This design was run with a modified .lib file in place of the original IHP SG13G2 PDK's. Gate delays, capacitances and power were changed (see the excerpt below), so these are not the results of the original IHP SG13G2. The PDK's .lef, .gds and wire RC files are unchanged.

$ cat src/rtl/wb_cmd_master.sv
// Single-outstanding Wishbone initiator: one read/write command in, one classic bus cycle
// with timeout, one response out. Define WB_CMD_MASTER_STATS_EN to add a saturating timeout counter.
module wb_cmd_master #(
  parameter int unsigned TIMEOUT_CYCLES = 15,
  parameter logic [7:0]  ERR_DATA       = 8'hFF
) (
  input  logic       wb_clk_i,
  input  logic       wb_rst_i,
  input  logic       cmd_valid,
  output logic       cmd_ready,
  input  logic       cmd_we,
  input  logic [4:0] cmd_adr,
  input  logic [7:0] cmd_dat,
  output logic       rsp_valid,
  input  logic       rsp_ready,
  output logic [7:0] rsp_dat,
  output logic       rsp_err,
  output logic       wb_cyc_o,
  output logic       wb_stb_o,
  output logic       wb_we_o,
  output logic [4:0] wb_adr_o,
  output logic [7:0] wb_dat_o,
  input  logic [7:0] wb_dat_i,
  input  logic       wb_ack_i
`ifdef WB_CMD_MASTER_STATS_EN
  ,
  output logic [7:0] err_count
`endif
);

  // One-hot so every handshake/bus strobe output is a single state flop.
  typedef enum logic [2:0] {
    S_IDLE = 3'b001,
    S_BUS  = 3'b010,
    S_RSP  = 3'b100
  } state_t;

  localparam logic [7:0] TMO_LAST = 8'(TIMEOUT_CYCLES - 1);

  state_t     state, state_nxt;
  logic       we_q;
  logic [4:0] adr_q;
  logic [7:0] dat_q;
  logic [7:0] rsp_dat_q;
  logic       rsp_err_q;
  logic [7:0] tmo_cnt;
  logic       bus_ack;
  logic       bus_tmo;

  // Ack is only meaningful in BUS; the slave's lingering ack after stb falls lands in RSP.
  assign bus_ack = (state == S_BUS) && wb_ack_i;
  assign bus_tmo = (state == S_BUS) && !wb_ack_i && (tmo_cnt == TMO_LAST);

  // NOTE: sequential state uses non-blocking assignments so every flop samples pre-edge values.
  always_ff @(posedge wb_clk_i or posedge wb_rst_i) begin
    if (wb_rst_i) state <= S_IDLE;
    else          state <= state_nxt;
  end

  // NOTE: default assignment first so no path through the case can infer a latch.
  always_comb begin
    state_nxt = state;
    case (state)
      S_IDLE:  if (cmd_valid) state_nxt = S_BUS;
      S_BUS:   if (bus_ack || bus_tmo) state_nxt = S_RSP;
      S_RSP:   if (rsp_ready) state_nxt = S_IDLE;
      default: state_nxt = S_IDLE;
    endcase
  end

  always_comb begin
    cmd_ready = (state == S_IDLE);
    rsp_valid = (state == S_RSP);
    wb_cyc_o  = (state == S_BUS);
    wb_stb_o  = (state == S_BUS);
    wb_we_o   = we_q;
    wb_adr_o  = adr_q;
    wb_dat_o  = dat_q;
    rsp_dat   = rsp_dat_q;
    rsp_err   = rsp_err_q;
  end

  always_ff @(posedge wb_clk_i or posedge wb_rst_i) begin
    if (wb_rst_i) begin
      we_q      <= 1'b0;
      adr_q     <= '0;
      dat_q     <= '0;
      rsp_dat_q <= '0;
      rsp_err_q <= 1'b0;
      tmo_cnt   <= '0;
    end else begin
      case (state)
        S_IDLE: begin
          if (cmd_valid) begin
            we_q    <= cmd_we;
            adr_q   <= cmd_adr;
            dat_q   <= cmd_dat;
            tmo_cnt <= '0;
          end
        end
        S_BUS: begin
          if (bus_ack) begin
            we_q      <= 1'b0;
            rsp_dat_q <= we_q ? 8'h00 : wb_dat_i;
            rsp_err_q <= 1'b0;
          end else if (bus_tmo) begin
            we_q      <= 1'b0;
            rsp_dat_q <= ERR_DATA;
            rsp_err_q <= 1'b1;
          end else begin
            tmo_cnt <= tmo_cnt + 8'd1;
          end
        end
        default: ;
      endcase
    end
  end

`ifdef WB_CMD_MASTER_STATS_EN
  always_ff @(posedge wb_clk_i or posedge wb_rst_i) begin
    if (wb_rst_i)                          err_count <= '0;
    else if (bus_tmo && err_count != 8'hFF) err_count <= err_count + 8'd1;
  end
`endif

endmodule

$ cat config.mk
export PLATFORM = ihp-sg13g2
export DESIGN_NAME = wb_cmd_master
export DESIGN_NICKNAME = d
export VERILOG_FILES = /design/src/rtl/wb_cmd_master.sv
export SDC_FILE = /design/constraint.sdc
export NUM_CORES = 1
export LEC_CHECK = 0
export BUFFER_PORTS_ARGS = -buffer_cell sg13g2_buf_4
export CORE_MARGIN = 20
export CORE_UTILIZATION = 51
export CTS_CLUSTER_SIZE = 5
export DETAILED_ROUTE_END_ITERATION = 12
export LIB_FILES = /design/modified/sg13g2_stdcell_typ_1p20V_25C.lib
export PLACE_DENSITY = 0.81
export SLEW_MARGIN = 10
export SYNTH_ARGS = -nofsm -noshare
export SYNTH_HDL_FRONTEND = slang
export SYNTH_SLANG_ARGS = --single-unit
export TNS_END_PERCENT = 50
$ cat constraint.sdc
create_clock -name wb_clk_i -period 1.4 [get_ports wb_clk_i]
set_clock_uncertainty 0.05 [all_clocks]
set_input_delay 0.28 -clock wb_clk_i [delete_from_list [all_inputs] [get_ports wb_clk_i]]
set_output_delay 0.28 -clock wb_clk_i [all_outputs]
set_load 0.005 [all_outputs]
$ cat ihp-sg13g2_excerpts/config.mk
# Some lines of ihp-sg13g2/config.mk
# A value set with ?= is a default, which the design's own settings replace.
export DONT_USE_CELLS += \
sg13g2_lgcp_1 \
sg13g2_sighold \
sg13g2_slgcp_1 \
sg13g2_dfrbp_2
export IO_PLACER_V ?= Metal2
export IO_PLACER_H ?= Metal3
export CORE_MARGIN ?= 17.5
export PLACE_DENSITY ?= 0.65
export MIN_ROUTING_LAYER    ?= Metal2
export MAX_ROUTING_LAYER    ?= Metal5
$ cat ihp-sg13g2_excerpts/tech.lef
# Some lines of ihp-sg13g2/lef/sg13g2_tech.lef
LAYER Metal1
  TYPE ROUTING ;
  DIRECTION HORIZONTAL ;
  PITCH 0.42 ;
  WIDTH 0.16 ;
END Metal1
LAYER Metal2
  TYPE ROUTING ;
  DIRECTION VERTICAL ;
  PITCH 0.48 ;
  WIDTH 0.20 ;
END Metal2
LAYER Metal3
  TYPE ROUTING ;
  DIRECTION HORIZONTAL ;
  PITCH 0.42 ;
  WIDTH 0.20 ;
END Metal3
LAYER Metal4
  TYPE ROUTING ;
  DIRECTION VERTICAL ;
  PITCH 0.48 ;
  WIDTH 0.20 ;
END Metal4
LAYER Metal5
  TYPE ROUTING ;
  DIRECTION HORIZONTAL ;
  PITCH 0.42 ;
  WIDTH 0.20 ;
END Metal5
# Some lines of ihp-sg13g2/lef/sg13g2_stdcell.lef
SITE CoreSite
  CLASS CORE ;
  SIZE 0.48 BY 3.78 ;
END CoreSite
$ cat ihp-sg13g2_excerpts/setRC.tcl
# Some lines of ihp-sg13g2/setRC.tcl
# kohm/um and pF/um, for estimates until the routed wires are extracted.
set_layer_rc -layer Metal2 -resistance 2.53519E-03 -capacitance 1.69121E-04
set_layer_rc -layer Metal3 -resistance 1.54329E-03 -capacitance 1.82832E-04
set_layer_rc -layer Metal4 -resistance 6.31424E-04 -capacitance 1.66454E-04
set_layer_rc -layer Metal5 -resistance 6.84051E-04 -capacitance 8.57431E-05
set_wire_rc -signal -resistance 2.07259E-03 -capacitance 1.73072E-04
set_wire_rc -clock -resistance 2.48603E-03 -capacitance 1.44812E-04
$ cat ihp-sg13g2_excerpts/modified/cells.lib
/* Modified .lib (not the original IHP SG13G2 values) */
/* Excerpt of the modified library that the flow read. Cells: for some kinds of gate, the type with
   the most total area after synthesis of run 1. It also covers part of the worst setup path after
   layout of run 1. Some of that path's arcs have their delay table, with only the index points near
   the path's slews and loads. The other tables are samples, cut to their first index points.
   Everything else is left out. */
/* /design/modified/sg13g2_stdcell_typ_1p20V_25C.lib (modified) */
library (sg13g2_stdcell_typ_1p20V_25C) {
  delay_model : table_lookup;
  capacitive_load_unit (1,pf);
  leakage_power_unit : "1pW";
  time_unit : "1ns";
  voltage_unit : "1V";
  nom_voltage : 1.2;
  power_lut_template (POWER_7x7ds1) {
    variable_1 : input_transition_time;
    variable_2 : total_output_net_capacitance;
  }
  lu_table_template (TIMING_DELAY_7x7ds1) {
    variable_1 : input_net_transition;
    variable_2 : total_output_net_capacitance;
  }
  power_lut_template (passive_POWER_7x1ds1) {
    variable_1 : input_transition_time;
  }
  cell (sg13g2_a22oi_1) {
    area : 10.8486;
    cell_leakage_power : 101.371;
    pin (Y) {
      direction : "output";
      function : "!((A1*A2)+(B1*B2))";
      timing () {
        related_pin : "A1";
        timing_sense : negative_unate;
        timing_type : combinational;
        cell_rise (TIMING_DELAY_7x7ds1) {
          index_1 ("0.0186, 0.0966");
          index_2 ("0.001, 0.0234, 0.039");
          values ( \
            "0.043801, 0.150295, 0.22335", \
            "0.0664427, 0.177273, 0.25063" \
          );
        }
      }
    }
    pin (A1) {
      direction : "input";
      capacitance : 0.002576;
      rise_capacitance : 0.00255687;
      fall_capacitance : 0.00259512;
    }
    pin (A2) {
      direction : "input";
      capacitance : 0.00256942;
      rise_capacitance : 0.00261206;
      fall_capacitance : 0.00252679;
    }
    pin (B1) {
      direction : "input";
      capacitance : 0.00252143;
      rise_capacitance : 0.00263529;
      fall_capacitance : 0.00240758;
    }
    pin (B2) {
      direction : "input";
      capacitance : 0.00250277;
      rise_capacitance : 0.0025554;
      fall_capacitance : 0.00245016;
    }
  }
  cell (sg13g2_and2_1) {
    area : 9.072;
    cell_leakage_power : 89.4465;
    pin (X) {
      direction : "output";
      function : "(A*B)";
      timing () {
        related_pin : "A";
        timing_sense : positive_unate;
        timing_type : combinational;
        cell_rise (TIMING_DELAY_7x7ds1) {
          index_1 ("0.0186, 0.0966, 0.174");
          index_2 ("0.001, 0.0234");
          values ( \
            "0.079557, 0.162098", \
            "0.118185, 0.201894", \
            "0.143533, 0.228234" \
          );
        }
      }
    }
    pin (A) {
      direction : "input";
      capacitance : 0.00239001;
      rise_capacitance : 0.00239171;
      fall_capacitance : 0.0023883;
    }
    pin (B) {
      direction : "input";
      capacitance : 0.00238395;
      rise_capacitance : 0.00243413;
      fall_capacitance : 0.00233378;
    }
  }
  cell (sg13g2_buf_1) {
    area : 7.2576;
    cell_leakage_power : 70.6029;
    pin (X) {
      direction : "output";
      function : "A";
    }
    pin (A) {
      direction : "input";
      capacitance : 0.00244446;
      rise_capacitance : 0.00247615;
      fall_capacitance : 0.00241277;
    }
  }
  cell (sg13g2_buf_4) {
    area : 14.5152;
    pin (X) {
      direction : "output";
      function : "A";
      timing () {
        related_pin : "A";
        timing_sense : positive_unate;
        timing_type : combinational;
        cell_rise (TIMING_DELAY_7x7ds1) {
          index_1 ("0.0966, 0.174");
          index_2 ("0.001, 0.0936");
          values ( \
            "0.133949, 0.225331", \
            "0.169062, 0.263387" \
          );
        }
      }
    }
    pin (A) {
      direction : "input";
      capacitance : 0.00399832;
      rise_capacitance : 0.00416794;
      fall_capacitance : 0.00382872;
    }
  }
  cell (sg13g2_dfrbpq_1) {
    area : 48.9888;
    cell_leakage_power : 296.099;
    pin (Q) {
      direction : "output";
      function : "IQ";
      timing () {
        related_pin : "CLK";
        timing_sense : non_unate;
        timing_type : rising_edge;
        cell_rise (TIMING_DELAY_7x7ds1) {
          index_1 ("0.0186, 0.0966");
          index_2 ("0.0234, 0.039");
          values ( \
            "0.221556, 0.264872", \
            "0.259702, 0.303134" \
          );
        }
      }
    }
    pin (CLK) {
      direction : "input";
      capacitance : 0.00240962;
      rise_capacitance : 0.00258333;
      fall_capacitance : 0.00220696;
      internal_power () {
        rise_power (passive_POWER_7x1ds1) {
          index_1 ("0.0186, 0.0966");
          values ( \
            "0.0058548, 0.00565007" \
          );
        }
      }
    }
    pin (D) {
      direction : "input";
      capacitance : 0.00123507;
      rise_capacitance : 0.00122629;
      fall_capacitance : 0.00124386;
    }
    pin (RESET_B) {
      direction : "input";
      capacitance : 0.00442539;
      rise_capacitance : 0.00443403;
      fall_capacitance : 0.00441819;
    }
    ff (IQ,IQN) {
      clear : "RESET_B'";
      clocked_on : "CLK";
      next_state : "D";
    }
  }
  cell (sg13g2_inv_1) {
    area : 5.4432;
    cell_leakage_power : 67.4134;
    pin (Y) {
      direction : "output";
      function : "!(A)";
      timing () {
        related_pin : "A";
        timing_sense : negative_unate;
        timing_type : combinational;
        cell_rise (TIMING_DELAY_7x7ds1) {
          index_1 ("0.0966, 0.174");
          index_2 ("0.001, 0.0234, 0.039");
          values ( \
            "0.0434184, 0.138843, 0.187853", \
            "0.0539106, 0.175523, 0.230248" \
          );
        }
      }
      internal_power () {
        related_pin : "A";
        rise_power (POWER_7x7ds1) {
          index_1 ("0.0186, 0.0966");
          index_2 ("0.001, 0.0234");
          values ( \
            "0.00110841, 0.00142535", \
            "0.00110808, 0.00124892" \
          );
        }
      }
    }
    pin (A) {
      direction : "input";
      capacitance : 0.00275275;
      rise_capacitance : 0.00280243;
      fall_capacitance : 0.00270308;
    }
  }
  cell (sg13g2_mux2_1) {
    area : 18.144;
    cell_leakage_power : 241.412;
    pin (X) {
      direction : "output";
      function : "(!S*A0)+(S*A1)";
      timing () {
        related_pin : "A0";
        timing_sense : positive_unate;
        timing_type : combinational;
        cell_rise (TIMING_DELAY_7x7ds1) {
          index_1 ("0.0186, 0.0966, 0.174");
          index_2 ("0.001, 0.0234, 0.039");
          values ( \
            "0.0645429, 0.122237, 0.158501", \
            "0.0935559, 0.151521, 0.187865", \
            "0.113299, 0.171994, 0.208454" \
          );
        }
      }
      internal_power () {
        related_pin : "S";
        rise_power (POWER_7x7ds1) {
          index_1 ("0.0186, 0.0966, 0.174");
          index_2 ("0.001, 0.0234");
          values ( \
            "0.00735218, 0.00766047", \
            "0.0072782, 0.00757085", \
            "0.00725293, 0.00748823" \
          );
        }
      }
    }
    pin (A0) {
      direction : "input";
      capacitance : 0.00275274;
      rise_capacitance : 0.00279478;
      fall_capacitance : 0.0027107;
    }
    pin (A1) {
      direction : "input";
      capacitance : 0.00285576;
      rise_capacitance : 0.00289763;
      fall_capacitance : 0.0028139;
    }
    pin (S) {
      direction : "input";
      capacitance : 0.00499981;
      rise_capacitance : 0.00504562;
      fall_capacitance : 0.00495399;
    }
  }
  cell (sg13g2_nand2b_1) {
    area : 9.072;
    cell_leakage_power : 86.1741;
    pin (Y) {
      direction : "output";
      function : "!(!A_N*B)";
    }
    pin (A_N) {
      direction : "input";
      capacitance : 0.00168163;
      rise_capacitance : 0.00170407;
      fall_capacitance : 0.0016592;
    }
    pin (B) {
      direction : "input";
      capacitance : 0.00226903;
      rise_capacitance : 0.00235778;
      fall_capacitance : 0.00218028;
    }
  }
  cell (sg13g2_nand3b_1) {
    area : 12.7008;
    pin (Y) {
      direction : "output";
      function : "!(!A_N*B*C)";
      timing () {
        related_pin : "B";
        timing_sense : negative_unate;
        timing_type : combinational;
        cell_fall (TIMING_DELAY_7x7ds1) {
          index_1 ("0.0966, 0.174");
          index_2 ("0.001, 0.0234, 0.039");
          values ( \
            "0.0591504, 0.164935, 0.233401", \
            "0.0715516, 0.187639, 0.257367" \
          );
        }
      }
    }
    pin (A_N) {
      direction : "input";
      capacitance : 0.00166692;
      rise_capacitance : 0.00168939;
      fall_capacitance : 0.00164444;
    }
    pin (B) {
      direction : "input";
      capacitance : 0.00222982;
      rise_capacitance : 0.00230909;
      fall_capacitance : 0.00215054;
    }
    pin (C) {
      direction : "input";
      capacitance : 0.00224238;
      rise_capacitance : 0.00233336;
      fall_capacitance : 0.0021514;
    }
  }
  cell (sg13g2_nor2_1) {
    area : 7.2576;
    cell_leakage_power : 88.7281;
    pin (Y) {
      direction : "output";
      function : "!(A+B)";
      timing () {
        related_pin : "A";
        timing_sense : negative_unate;
        timing_type : combinational;
        cell_rise (TIMING_DELAY_7x7ds1) {
          index_1 ("0.0186, 0.0966");
          index_2 ("0.001, 0.0234");
          values ( \
            "0.0482401, 0.198855", \
            "0.0754522, 0.234646" \
          );
        }
      }
    }
    pin (A) {
      direction : "input";
      capacitance : 0.00319271;
      rise_capacitance : 0.00316279;
      fall_capacitance : 0.00322264;
    }
    pin (B) {
      direction : "input";
      capacitance : 0.00306501;
      rise_capacitance : 0.00314241;
      fall_capacitance : 0.00298761;
    }
  }
  cell (sg13g2_o21ai_1) {
    area : 9.072;
    cell_leakage_power : 87.3816;
    pin (Y) {
      direction : "output";
      function : "!((A1+A2)*B1)";
      timing () {
        related_pin : "A1";
        timing_sense : negative_unate;
        timing_type : combinational;
        cell_rise (TIMING_DELAY_7x7ds1) {
          index_1 ("0.0186, 0.0966");
          index_2 ("0.001, 0.0234");
          values ( \
            "0.051468, 0.172193", \
            "0.0734182, 0.197145" \
          );
        }
      }
    }
    pin (A1) {
      direction : "input";
      capacitance : 0.00296696;
      rise_capacitance : 0.00304848;
      fall_capacitance : 0.00288545;
    }
    pin (A2) {
      direction : "input";
      capacitance : 0.00293973;
      rise_capacitance : 0.00310424;
      fall_capacitance : 0.00277522;
    }
    pin (B1) {
      direction : "input";
      capacitance : 0.00282447;
      rise_capacitance : 0.00290367;
      fall_capacitance : 0.00274528;
    }
  }
  cell (sg13g2_or4_1) {
    area : 14.5152;
    cell_leakage_power : 114.18;
    pin (X) {
      direction : "output";
      function : "(A+B+C+D)";
      timing () {
        related_pin : "A";
        timing_sense : positive_unate;
        timing_type : combinational;
        cell_rise (TIMING_DELAY_7x7ds1) {
          index_1 ("0.0186, 0.0966, 0.174");
          index_2 ("0.001, 0.0234, 0.039");
          values ( \
            "0.0898415, 0.182464, 0.24123", \
            "0.147138, 0.239557, 0.298343", \
            "0.186731, 0.280792, 0.339364" \
          );
        }
      }
    }
    pin (A) {
      direction : "input";
      capacitance : 0.00212204;
      rise_capacitance : 0.00213284;
      fall_capacitance : 0.00211124;
    }
    pin (B) {
      direction : "input";
      capacitance : 0.00204766;
      rise_capacitance : 0.00207645;
      fall_capacitance : 0.00201889;
    }
    pin (C) {
      direction : "input";
      capacitance : 0.0020208;
      rise_capacitance : 0.0020626;
      fall_capacitance : 0.001979;
    }
    pin (D) {
      direction : "input";
      capacitance : 0.00195348;
      rise_capacitance : 0.00203899;
      fall_capacitance : 0.00186797;
    }
  }
  cell (sg13g2_xnor2_1) {
    area : 14.5152;
    cell_leakage_power : 120.756;
    pin (Y) {
      direction : "output";
      function : "!(A^B)";
      timing () {
        related_pin : "A";
        timing_sense : non_unate;
        timing_type : combinational;
        cell_rise (TIMING_DELAY_7x7ds1) {
          index_1 ("0.0186, 0.0966");
          index_2 ("0.001, 0.0234, 0.039");
          values ( \
            "0.0505884, 0.173366, 0.257003", \
            "0.0762022, 0.203282, 0.287257" \
          );
        }
      }
    }
    pin (A) {
      direction : "input";
      capacitance : 0.00550935;
      rise_capacitance : 0.00554188;
      fall_capacitance : 0.00547683;
    }
    pin (B) {
      direction : "input";
      capacitance : 0.00498654;
      rise_capacitance : 0.00500742;
      fall_capacitance : 0.00496567;
    }
  }
}
# results with the modified .lib
# [The excerpt's cells in the synthesized netlist of run 1]
[synth_cell_usage] lib_cell="dfrbpq_1" count=34 area_um2=1665.6
[synth_cell_usage] lib_cell="mux2_1" count=14 area_um2=254.0
[synth_cell_usage] lib_cell="inv_1" count=17 area_um2=92.5
[synth_cell_usage] lib_cell="a22oi_1" count=8 area_um2=86.8
[synth_cell_usage] lib_cell="nand2b_1" count=8 area_um2=72.6
[synth_cell_usage] lib_cell="nor2_1" count=10 area_um2=72.6
[synth_cell_usage] lib_cell="xnor2_1" count=4 area_um2=58.1
[synth_cell_usage] lib_cell="o21ai_1" count=5 area_um2=45.4
[synth_cell_usage] lib_cell="and2_1" count=4 area_um2=36.3
[synth_cell_usage] lib_cell="buf_1" count=4 area_um2=29.0
[synth_cell_usage] lib_cell="or4_1" count=2 area_um2=29.0
[synth_cell_usage] lib_cell="nand3b_1" count=2 area_um2=25.4
[synth_cell_usage] lib_cell="buf_4" count=1 area_um2=14.5
[synth_cell_usage] lib_cell="types not in the excerpt (14)" count=30 area_um2=310.3
[synth_cell_usage] lib_cell="total" count=143 area_um2=2792.1

# [Cell delays on the worst setup path of the routed design of run 1]
# Loads are pin plus wire capacitance. Wire resistance can move a delay away from a plain table lookup.
[layout_path_start] kind="register to output" launch_clock_arrival_ns=0.2666
[layout_path_arcs] lib_cell="dfrbpq_1" arc="CLK -> Q" edge_in_out="rise -> rise" input_wire_delay_ns=0.0000 input_slew_ns=0.0439 fanout=6 load_cap_pF=0.0262 arc_delay_ns=0.2414
[layout_path_arcs] lib_cell="nand3b_1" arc="B -> Y" edge_in_out="rise -> fall" input_wire_delay_ns=0.0005 input_slew_ns=0.1122 fanout=4 load_cap_pF=0.0166 arc_delay_ns=0.1369
[layout_path_arcs] lib_cell="inv_1" arc="A -> Y" edge_in_out="fall -> rise" input_wire_delay_ns=0.0001 input_slew_ns=0.1196 fanout=5 load_cap_pF=0.0217 arc_delay_ns=0.1418
[layout_path_arcs] lib_cell="buf_4" arc="A -> X" edge_in_out="rise -> rise" input_wire_delay_ns=0.0002 input_slew_ns=0.1254 fanout=1 load_cap_pF=0.0126 arc_delay_ns=0.1586
[layout_capture] t_arrival_ns=0.9462 required_ns=1.0700 path_slack_ns=0.1238

# results with the modified .lib
==> results.yml, run 1 <==
clock_network:
  cts_buffer_depth: 2
  cts_buffers: 9
  postCtsSetupRepairBufs: 0
  htreeDepth: 3
  cts.sinks: 34
  path_clk_slew_ps: 50
  clock_latency_ps: 270
  cts_hold_buf: 0
  cts_tree: "done"
  cts_resized: 0
  cts_root_buf: "buf_4"
drt:
  drtIter0Drc: 67
  finalWirelength_um: 5720
  num_vias: 1239
  viasPerCell: 5.74
  drc: 0
  wl_per_cell_um: 26.5
  dr.pass1.iters: 4
  ant_nets: 0
worst_hold_path:
  hp-start: "rsp_ready"
  hp-class: "input pin to register"
  hold_depth: 2
  min_to: "state[2]"
floorplan:
  start_util_pct: 55.9
  chipWidth_um: 114
  core_um2: 5000
  die_height_um: 114
  die_area_um2: 13000
  num_rows: 18
  io_pins: 54
  taps: 0
synthesis:
  ys.flop_type: "dfrbpq_1"
  synth.top_cell.area_share_pct: 59.7
  syn_inst: 143
  ys_warn_count: 1
  synth.distinct_cells: 27
  post-synth-top-count-cell: "dfrbpq_1"
  synth_area_leaders: "dfrbpq_1 (60%), mux2_1 (9.1%), inv_1 (3.3%)"
  yosysSeqAreaShare_pct: 59.7
  synth_top_area_cell: "dfrbpq_1"
  netlist_area_um2: 2790
  syn_nets: 170
  synth_seq_cells: 34
  ys_top_cells_by_count: "dfrbpq_1 (34), inv_1 (17), mux2_1 (14)"
  syn_avg_cell_area_um2: 19.5
timing:
  final.setup.tns_ps: 0
  slew_violations: 0
  hold_violations: 0
  slew-limit-headroom_pct: 89.0
  drv_fanout: 0
  final_min_period_over_clock_period_pct: 91.2
  layout_min_cycle_time_ps: 1280
  worstMarginPinSlew_ps: 277
  clock.fmax_ghz: 0.784
  rsz0062_at_grt: "false"
  finalSetupViolations: 0
  hold_slack_ps: 114
worst_setup_path:
  rr_worst_depth: 4
  endpoint_kind: "output pin"
  cp.arrival_ps: 950
  r2r-end: "tmo_cnt[7]"
  r2r_slack_ps: 200
  start_kind: "register"
  worstReg2RegStart: "state[0]"
  worstPathMaxFanout: 6
  required_ps: 1070
  path_class: "register to output pin"
grt:
  grt.busiest_layer: "Metal2"
  grt_usage_pct: 6.44
  grt_max_degree: 9
  grt_pass1_wl_um: 8760
  antenna_found_initial: 0
  grt_util_metal3_pct: 9.11
  use_metal4_pct: 0
  grtUsagemetal2_pct: 17.7
  overflow: 0
  grt_pass1_vias: 1299
final_layout:
  area_growth_pct: 35.3
  nFillCells: 204
  drive_above_1_share_pct: 30.1
  antenna_cells: 0
  final_util_pct: 75.6
  postLayoutCellArea_um2: 3780
  finalNetCount: 239
place:
  post_dp_cell_area_um2: 3600
  numPortBuffers: 53
  gp_congestion: 0.518
  dpl.hpwl_um: 4720
power_and_ir_drop:
  p_sw_mw: 0.702
  p_clk_share_pct: 17.9
  p_seq_share_pct: 47.6
  p_comb_share_pct: 34.5
  peakVddDrop_mv: 3.46
  p_per_area_nw_per_um2: 616
  intPower_mw: 1.62
  p_sw_share_pct: 30.2
  leakagePower_nw: 79.6
flow_run:
  cap_violations: 0
run_status:
  status: "complete, no violations"
==> flip-flops by register name, summed over array words and instances (netlist names) <==
name / cells
rsp_err: 1
wb_we_o: 1
wb_dat_o: 8
rsp_dat: 8
tmo_cnt: 8
state: 3
wb_adr_o: 5
==> worst max-delay path by stage <==
stage                    from         end  slack (ps)  depth (start not counted)
floorplan            wb_ack_i  tmo_cnt[7]         270                          5
global placement    cmd_valid     wb_we_o         160                          6
detailed placement   wb_ack_i  tmo_cnt[7]         100                          5
CTS                  state[0]    wb_stb_o         120                          3
global route         state[0]    wb_stb_o          30                          3
finish               state[0]    wb_stb_o         120                          3
==> kinds of logic (layout without fill, tap and decap cells) <==
kind of cell           after synthesis  count (layout)  synth area share, %
AND/OR/NAND/NOR                     46              46                 15.5
flip-flops                          34              34                 59.7
buffers and inverters               25              98                 5.85
AO/OA/AOI/OAI                       19              19                 7.14
multiplexers                        15              15                 9.81
XOR/XNOR                             4               4                 2.08
==> cells in the final DEF, fill, tap and decap left out <==
master    count
nor3_1        3
buf_8         1
mux2_2        1
xnor2_1       4
or3_1         1
a22oi_1       8
or2_1         1
buf_2         1
a221oi_1      1
o21ai_1       5
nand2b_1      8
nand2_1       3
nand3_1       2
buf_1        17
inv_1        17
nor2b_1       5
nor2_1       10
nor4_1        2
nand4_1       1
or4_1         2
and4_1        2
a21oi_1       3
a21o_1        2
buf_4        62
and2_1        4
nand3b_1      2
dfrbpq_1     34
mux2_1       14
==> power groups by stage <==
stage	Combinational, mW	Clock [mW]	Sequential [mW]
2_1_floorplan	0.346	0	1.07
5_1_grt	0.879	0.469	1.14
3_3_place_gp	0.779	0	1.10
4_1_cts	0.820	0.427	1.11
3_5_place_dp	0.816	0	1.12
6_report	0.803	0.416	1.11
==> metal layers <==
layer | up-vias | wire [um]
Metal2 | 563 | 3320
Metal1 | 650 | -
Metal5 | - | 6
Metal4 | 2 | 85
Metal3 | 24 | 2320
==> metrics by stage <==
stage | std cells | total power [mW] | worst slack, ps
after detailed placement | 201 | 1.93 | 100
after floorplan | 143 | 1.42 | 266
after global routing | 216 | 2.48 | 27.6
after global placement | 201 | 1.88 | 156
final | 216 | 2.33 | 124
after CTS | 216 | 2.36 | 122
==> critical path, stage by stage, from the launching register on <==
cell	delay, ps
dfrbpq_1	240
nand3b_1	140
inv_1	140
buf_4	160
==> final cells by class <==
class	count	area, um^2	share of cell area [%]
flip-flops and latches	34	1670	44.1
inverters	17	92.5	2.45
clock buffers	15	174	4.61
repair buffers	66	882	23.3
multi-input cells	84	963	25.5
(Power assumes the default switching activity.)
==> run 2: changes to the inputs <==
--- a/config.mk
+++ b/config.mk
@@ -5,13 +5,15 @@
 export SDC_FILE = /design/constraint.sdc
 export NUM_CORES = 1
 export LEC_CHECK = 0
+export ABC_AREA = 1
 export BUFFER_PORTS_ARGS = -buffer_cell sg13g2_buf_4
 export CORE_MARGIN = 20
 export CORE_UTILIZATION = 51
 export CTS_CLUSTER_SIZE = 5
 export DETAILED_ROUTE_END_ITERATION = 12
 export LIB_FILES = /design/modified/sg13g2_stdcell_typ_1p20V_25C.lib
-export PLACE_DENSITY = 0.81
+export PLACE_DENSITY = 0.8
+export REMOVE_ABC_BUFFERS = 1
 export SLEW_MARGIN = 10
 export SYNTH_ARGS = -nofsm -noshare
 export SYNTH_HDL_FRONTEND = slang
# results with the modified .lib
==> run 2 against run 1 <==
Count of clock-buffer cells in the layout did not move. Critical path depth increased by 2. Sequential share of layout area decreased by 1.3 points. Flip-flop and latch count unchanged. Register-to-register slack gained 90 ps. Total power about the same. Critical endpoint is now wb_cyc_o. Largest cell class unchanged.
==> results.yml, run 2 <==
run_status:
  status: "complete, no violations"
timing:
  slew_violations: 0
  hold_slack_ps: 124
  final.setup.tns_ps: 0
  clock.fmax_ghz: 0.777
  hold_violations: 0
  slew-limit-headroom_pct: 88.5
  layout_min_cycle_time_ps: 1290
  finalSetupViolations: 0
  drv_fanout: 0
  rsz0062_at_grt: "false"
  worstMarginPinSlew_ps: 290
  final_min_period_over_clock_period_pct: 92.0
grt:
  overflow: 0
  grt_pass1_vias: 1446
  grt_max_degree: 9
  grt_pass1_wl_um: 9480
  antenna_found_initial: 0
  grt_usage_pct: 6.44
final_layout:
  antenna_cells: 0
  nFillCells: 239
  area_growth_pct: 33.4
  mostFrequentLayoutCells: "buf_4 (62), nand2_1 (41), dfrbpq_1 (34)"
  drive_above_1_share_pct: 30.1
  postLayoutCellArea_um2: 3890
  ff_latch_area_um2: 1670
  finalNetCount: 269
  multi_input_area_um2: 1020
  final_common_cell: "buf_4"
worst_setup_path:
  cp_slowest_cell: "dfrbpq_1"
  path_class: "register to output pin"
  worstPathMaxFanout: 6
  max_stage_delay_ps: 220
  required_ps: 1070
  path_common_cell: "inv_4"
  start_kind: "register"
  crit_chain: "inv_4, nand3_1, inv_4, buf_2, buf_4"
  crit_path_start: "state[2]"
  endpoint_kind: "output pin"
  worstReg2RegStart: "state[1]"
  rr_worst_depth: 4
  cp.arrival_ps: 960
synthesis:
  yosysSeqAreaShare_pct: 57.1
  ys_top_cells_by_count: "nand2_1 (41), dfrbpq_1 (34), inv_1 (26)"
  syn_avg_cell_area_um2: 16.9
  ys.flop_type: "dfrbpq_1"
  synth_comb_area_leader: "simple AND/OR/NAND/NOR gates"
  synth_seq_cells: 34
  ys_warn_count: 1
  syn_inst: 173
  synthSimpleGateAreaFrac_pct: 20.7
  synth_area_leaders: "dfrbpq_1 (57%), nand2_1 (10%), mux2_1 (8.1%)"
  netlist_area_um2: 2920
  synthMuxAreaShare_pct: 8.09
  synth.distinct_cells: 20
  synth_top_area_cell: "dfrbpq_1"
  synth_xor_area_share_pct: 0.498
  synth.top_cell.area_share_pct: 57.1
  post-synth-top-count-cell: "nand2_1"
  synth_compound_area_share_pct: 5.66
place:
  post_dp_cell_area_um2: 3710
  dpl.hpwl_um: 4800
  gp_congestion: 0.557
  numPortBuffers: 53
drt:
  num_vias: 1348
  ant_nets: 0
  drc: 0
  viasPerCell: 5.48
  dr.pass1.iters: 4
  drtIter0Drc: 52
  wl_per_cell_um: 24.1
  finalWirelength_um: 5930
clock_network:
  clock_latency_ps: 270
  path_clk_slew_ps: 40
  htreeDepth: 3
  cts_tree: "done"
  cts_root_buf: "buf_4"
  cts_buffer_depth: 2
  cts_buffers: 9
  cts_hold_buf: 0
  cts.sinks: 34
floorplan:
  num_rows: 19
  chipWidth_um: 116
  die_area_um2: 13400
  core_um2: 5410
  die_height_um: 116
  start_util_pct: 53.9
  taps: 0
  io_pins: 54
power_and_ir_drop:
  leakagePower_nw: 94.4
  p_per_area_nw_per_um2: 598
  total_power_mw: 2.33
  peakVddDrop_mv: 2.13
worst_hold_path:
  hp-class: "input pin to register"
  hold_depth: 2
  hp-start: "wb_ack_i"
flow_run:
  cap_violations: 0
-- run 2: layout make-up --
| cell class | instances | share of cell area [%] |
|---|---|---|
| clock buffers | 15 | 4.48 |
| inverters | 29 | 4.38 |
| multi-input cells | 106 | 26.2 |
| flip-flops and latches | 34 | 42.8 |
| repair buffers | 62 | 22.1 |
-- run 2: kinds of logic after synthesis --
| kind of cell | count (synthesis) |
|---|---|
| XOR/XNOR | 1 |
| multiplexers | 13 |
| buffers and inverters | 33 |
| AO/OA/AOI/OAI | 18 |
| AND/OR/NAND/NOR | 74 |
| flip-flops | 34 |
-- run 2: worst paths after layout --
path	slack [ps]	to
setup / recovery	110	wb_cyc_o
hold / removal	120	rsp_err
setup reg to reg	290	wb_dat_o[2]
hold reg to reg	230	tmo_cnt[7]
max in group asynchronous	630	wb_adr_o[3]
min in group asynchronous	340	wb_dat_o[2]
-- run 2: critical path: cells and delay by family (launching register included) --
kind                   cells  cell delay (ps)
buffers and inverters      4              370
DFF                        1              220
and+or+nand+nor            1              110
-- run 2: through the flow --
stage	util, %	std cells	worst slack (ps)
after detailed placement	68.6	231	204
after CTS	71.8	246	30.7
final	71.9	246	112
after floorplan	-	169	303
after global placement	68.6	231	263
after global routing	71.9	246	33.1
-- run 2: metal layers --
metal | track usage [%] | vias to the layer above | wire, um
Metal5 | 0 | - | 0
Metal4 | 0 | 0 | 111
Metal3 | 9.41 | 14 | 2470
Metal2 | 17.4 | 613 | 3350
Metal1 | - | 721 | -
-- run 2: repair_timing --
| item | 4_1_cts | 5_1_grt |
|---|---|---|
| setup endpoints to repair | 0 | 2 |
| setup buffers | 0 | 0 |
| endpoints found under the hold margin | 0 | 0 |
| gates resized for setup | 0 | 1 |
-- run 2: report_power, final --
part	switching, mW	total, mW	internal [mW]
registers	0.153	1.11	0.957
logic	0.360	0.797	0.437
clock network	0.217	0.420	0.203
==> run 3: changes to the inputs <==
--- a/config.mk
+++ b/config.mk
@@ -7,6 +7,7 @@
 export LEC_CHECK = 0
 export ABC_AREA = 1
 export BUFFER_PORTS_ARGS = -buffer_cell sg13g2_buf_4
+export CAP_MARGIN = 20
 export CORE_MARGIN = 20
 export CORE_UTILIZATION = 51
 export CTS_CLUSTER_SIZE = 5
==> constraint.sdc (replaced) <==
create_clock -name wb_clk_i -period 1.3 [get_ports wb_clk_i]
set_clock_uncertainty 0.05 [all_clocks]
set_input_delay 0.26 -clock wb_clk_i [delete_from_list [all_inputs] [get_ports wb_clk_i]]
set_output_delay 0.26 -clock wb_clk_i [all_outputs]
set_load 0.05 [all_outputs]
# results with the modified .lib
==> run 3 against run 2 <==
Flip-flop and latch count unchanged. Die area unchanged. Cell area fell by 0.61%. Worst setup slack gained 14 ps. Worst hold slack got worse by 15 ps. Register-to-register slack got worse by 80 ps. Clock power up 8.3%. Global-route usage down 0.25 points. Sequential power increased by 7%. Total power rose by 33%. First-iteration DRC count increased by 21%.
==> results.yml, run 3 (same netlist as run 2, synthesis figures left out) <==
run_status:
  status: "complete, no violations"
power_and_ir_drop:
  p_per_area_nw_per_um2: 804
  leakagePower_nw: 95.2
  peakVddDrop_mv: 3.38
floorplan:
  start_util_pct: 53.9
  num_rows: 19
  die_area_um2: 13400
  io_pins: 54
  chipWidth_um: 116
  die_height_um: 116
  taps: 0
  core_um2: 5410
clock_network:
  cts_hold_buf: 0
  cts_root_buf: "buf_4"
  cts_tree: "done"
  htreeDepth: 3
  postCtsSetupRepairBufs: 0
  cts_buffers: 9
  cts.sinks: 34
  clock_latency_ps: 260
  path_clk_slew_ps: 50
  cts_resized: 0
  cts_buffer_depth: 2
worst_setup_path:
  cp.arrival_ps: 860
  worstReg2RegStart: "state[2]"
  endpoint_kind: "output pin"
  rr_worst_depth: 4
  crit_chain: "inv_4, nor3_1, buf_4"
  worstPathMaxFanout: 3
  r2r_slack_ps: 210
  r2r-end: "wb_dat_o[3]"
  crit_buf_inv: 2
  cp_slowest_cell: "dfrbpq_1"
  required_ps: 990
  path_class: "register to output pin"
  cpLargestDelayFamily: "buffers and inverters"
  max_stage_delay_ps: 230
  start_kind: "register"
worst_hold_path:
  hold_depth: 2
  min_to: "rsp_err"
  hp-start: "wb_ack_i"
  hp-class: "input pin to register"
drt:
  wl_per_cell_um: 22.8
  viasPerCell: 5.50
  ant_nets: 0
  finalWirelength_um: 5620
  drtIter0Drc: 63
  dr.pass1.iters: 4
  drc: 0
  num_vias: 1352
flow_run:
  cap_violations: 0
timing:
  drv_fanout: 0
  slew_violations: 0
  rsz0062_at_grt: "false"
  worstMarginPinSlew_ps: 282
  final_min_period_over_clock_period_pct: 90.3
  slew-limit-headroom_pct: 88.7
  hold_violations: 0
  clock.fmax_ghz: 0.852
  final.setup.tns_ps: 0
  hold_slack_ps: 109
  finalSetupViolations: 0
  layout_min_cycle_time_ps: 1170
final_layout:
  area_growth_pct: 32.6
  mostFrequentLayoutCells: "buf_4 (62), nand2_1 (41), dfrbpq_1 (34)"
  drive_above_1_share_pct: 28.0
  final_common_cell: "buf_4"
  antenna_cells: 0
  finalNetCount: 269
  nFillCells: 254
grt:
  overflow: 0
  grt_pass1_wl_um: 9230
  grt_max_degree: 9
  grt_pass1_vias: 1419
  antenna_found_initial: 0
  grt_usage_pct: 6.19
place:
  gp_congestion: 0.557
  dpl.hpwl_um: 4610
  numPortBuffers: 53
[run 3: cell count changes in the layout (fill, tap and decap cells not counted)]
| cell | delta |
|---|---|
| buf_1 | +5 |
| buf_2 | -4 |
| buf_8 | -1 |
[run 3: area by class of cell]
| class | count | area, um^2 | area share (%) |
|---|---|---|---|
| Sequential cell | 34 | 1670 | 43.1 |
| Inverter | 29 | 171 | 4.41 |
| Clock buffer | 15 | 174 | 4.50 |
| Timing Repair Buffer | 62 | 836 | 21.6 |
| Multi-Input combinational cell | 106 | 1020 | 26.4 |
[run 3: how the worst max path moves through the flow]
| stage | from | slack, ps | depth (start not counted) | endpoint |
|---|---|---|---|---|
| floorplan | state[2] | 170 | 2 | rsp_valid |
| global placement | cmd_valid | 180 | 4 | wb_dat_o[3] |
| detailed placement | cmd_valid | 130 | 4 | wb_dat_o[3] |
| CTS | state[2] | 110 | 3 | rsp_valid |
| global route | state[2] | 40 | 4 | wb_stb_o |
| finish | state[2] | 130 | 3 | rsp_valid |
[run 3: per-stage QoR]
stage / utilization, % / std cells / setup slack [ps] / power [mW] / instance area, um^2
floorplan: - / 169 / 172 / 2.13 / 2860
global placement: 68.2 / 231 / 181 / 2.65 / 3690
detailed placement: 68.2 / 231 / 133 / 2.68 / 3690
CTS: 71.4 / 246 / 112 / 3.15 / 3870
global route: 71.4 / 246 / 39.4 / 3.30 / 3870
finish: 71.4 / 246 / 126 / 3.11 / 3870
[run 3: power breakdown]
part | total [mW] | internal (mW) | switching [mW]
sequential | 1.19 | 1.03 | 0.160
clock | 0.455 | 0.219 | 0.236
combinational | 1.46 | 0.479 | 0.982
total | 3.11 | 1.73 | 1.38
[run 3: metal layers]
layer	vias to the layer above	wire length [um]	part of all wire [%]	global-route usage, %
Metal3	26	2460	44	9.49
Metal1	717	-	-	-
Metal5	-	0	0	0
Metal4	0	136	2.4	0
Metal2	609	3020	54	16.1
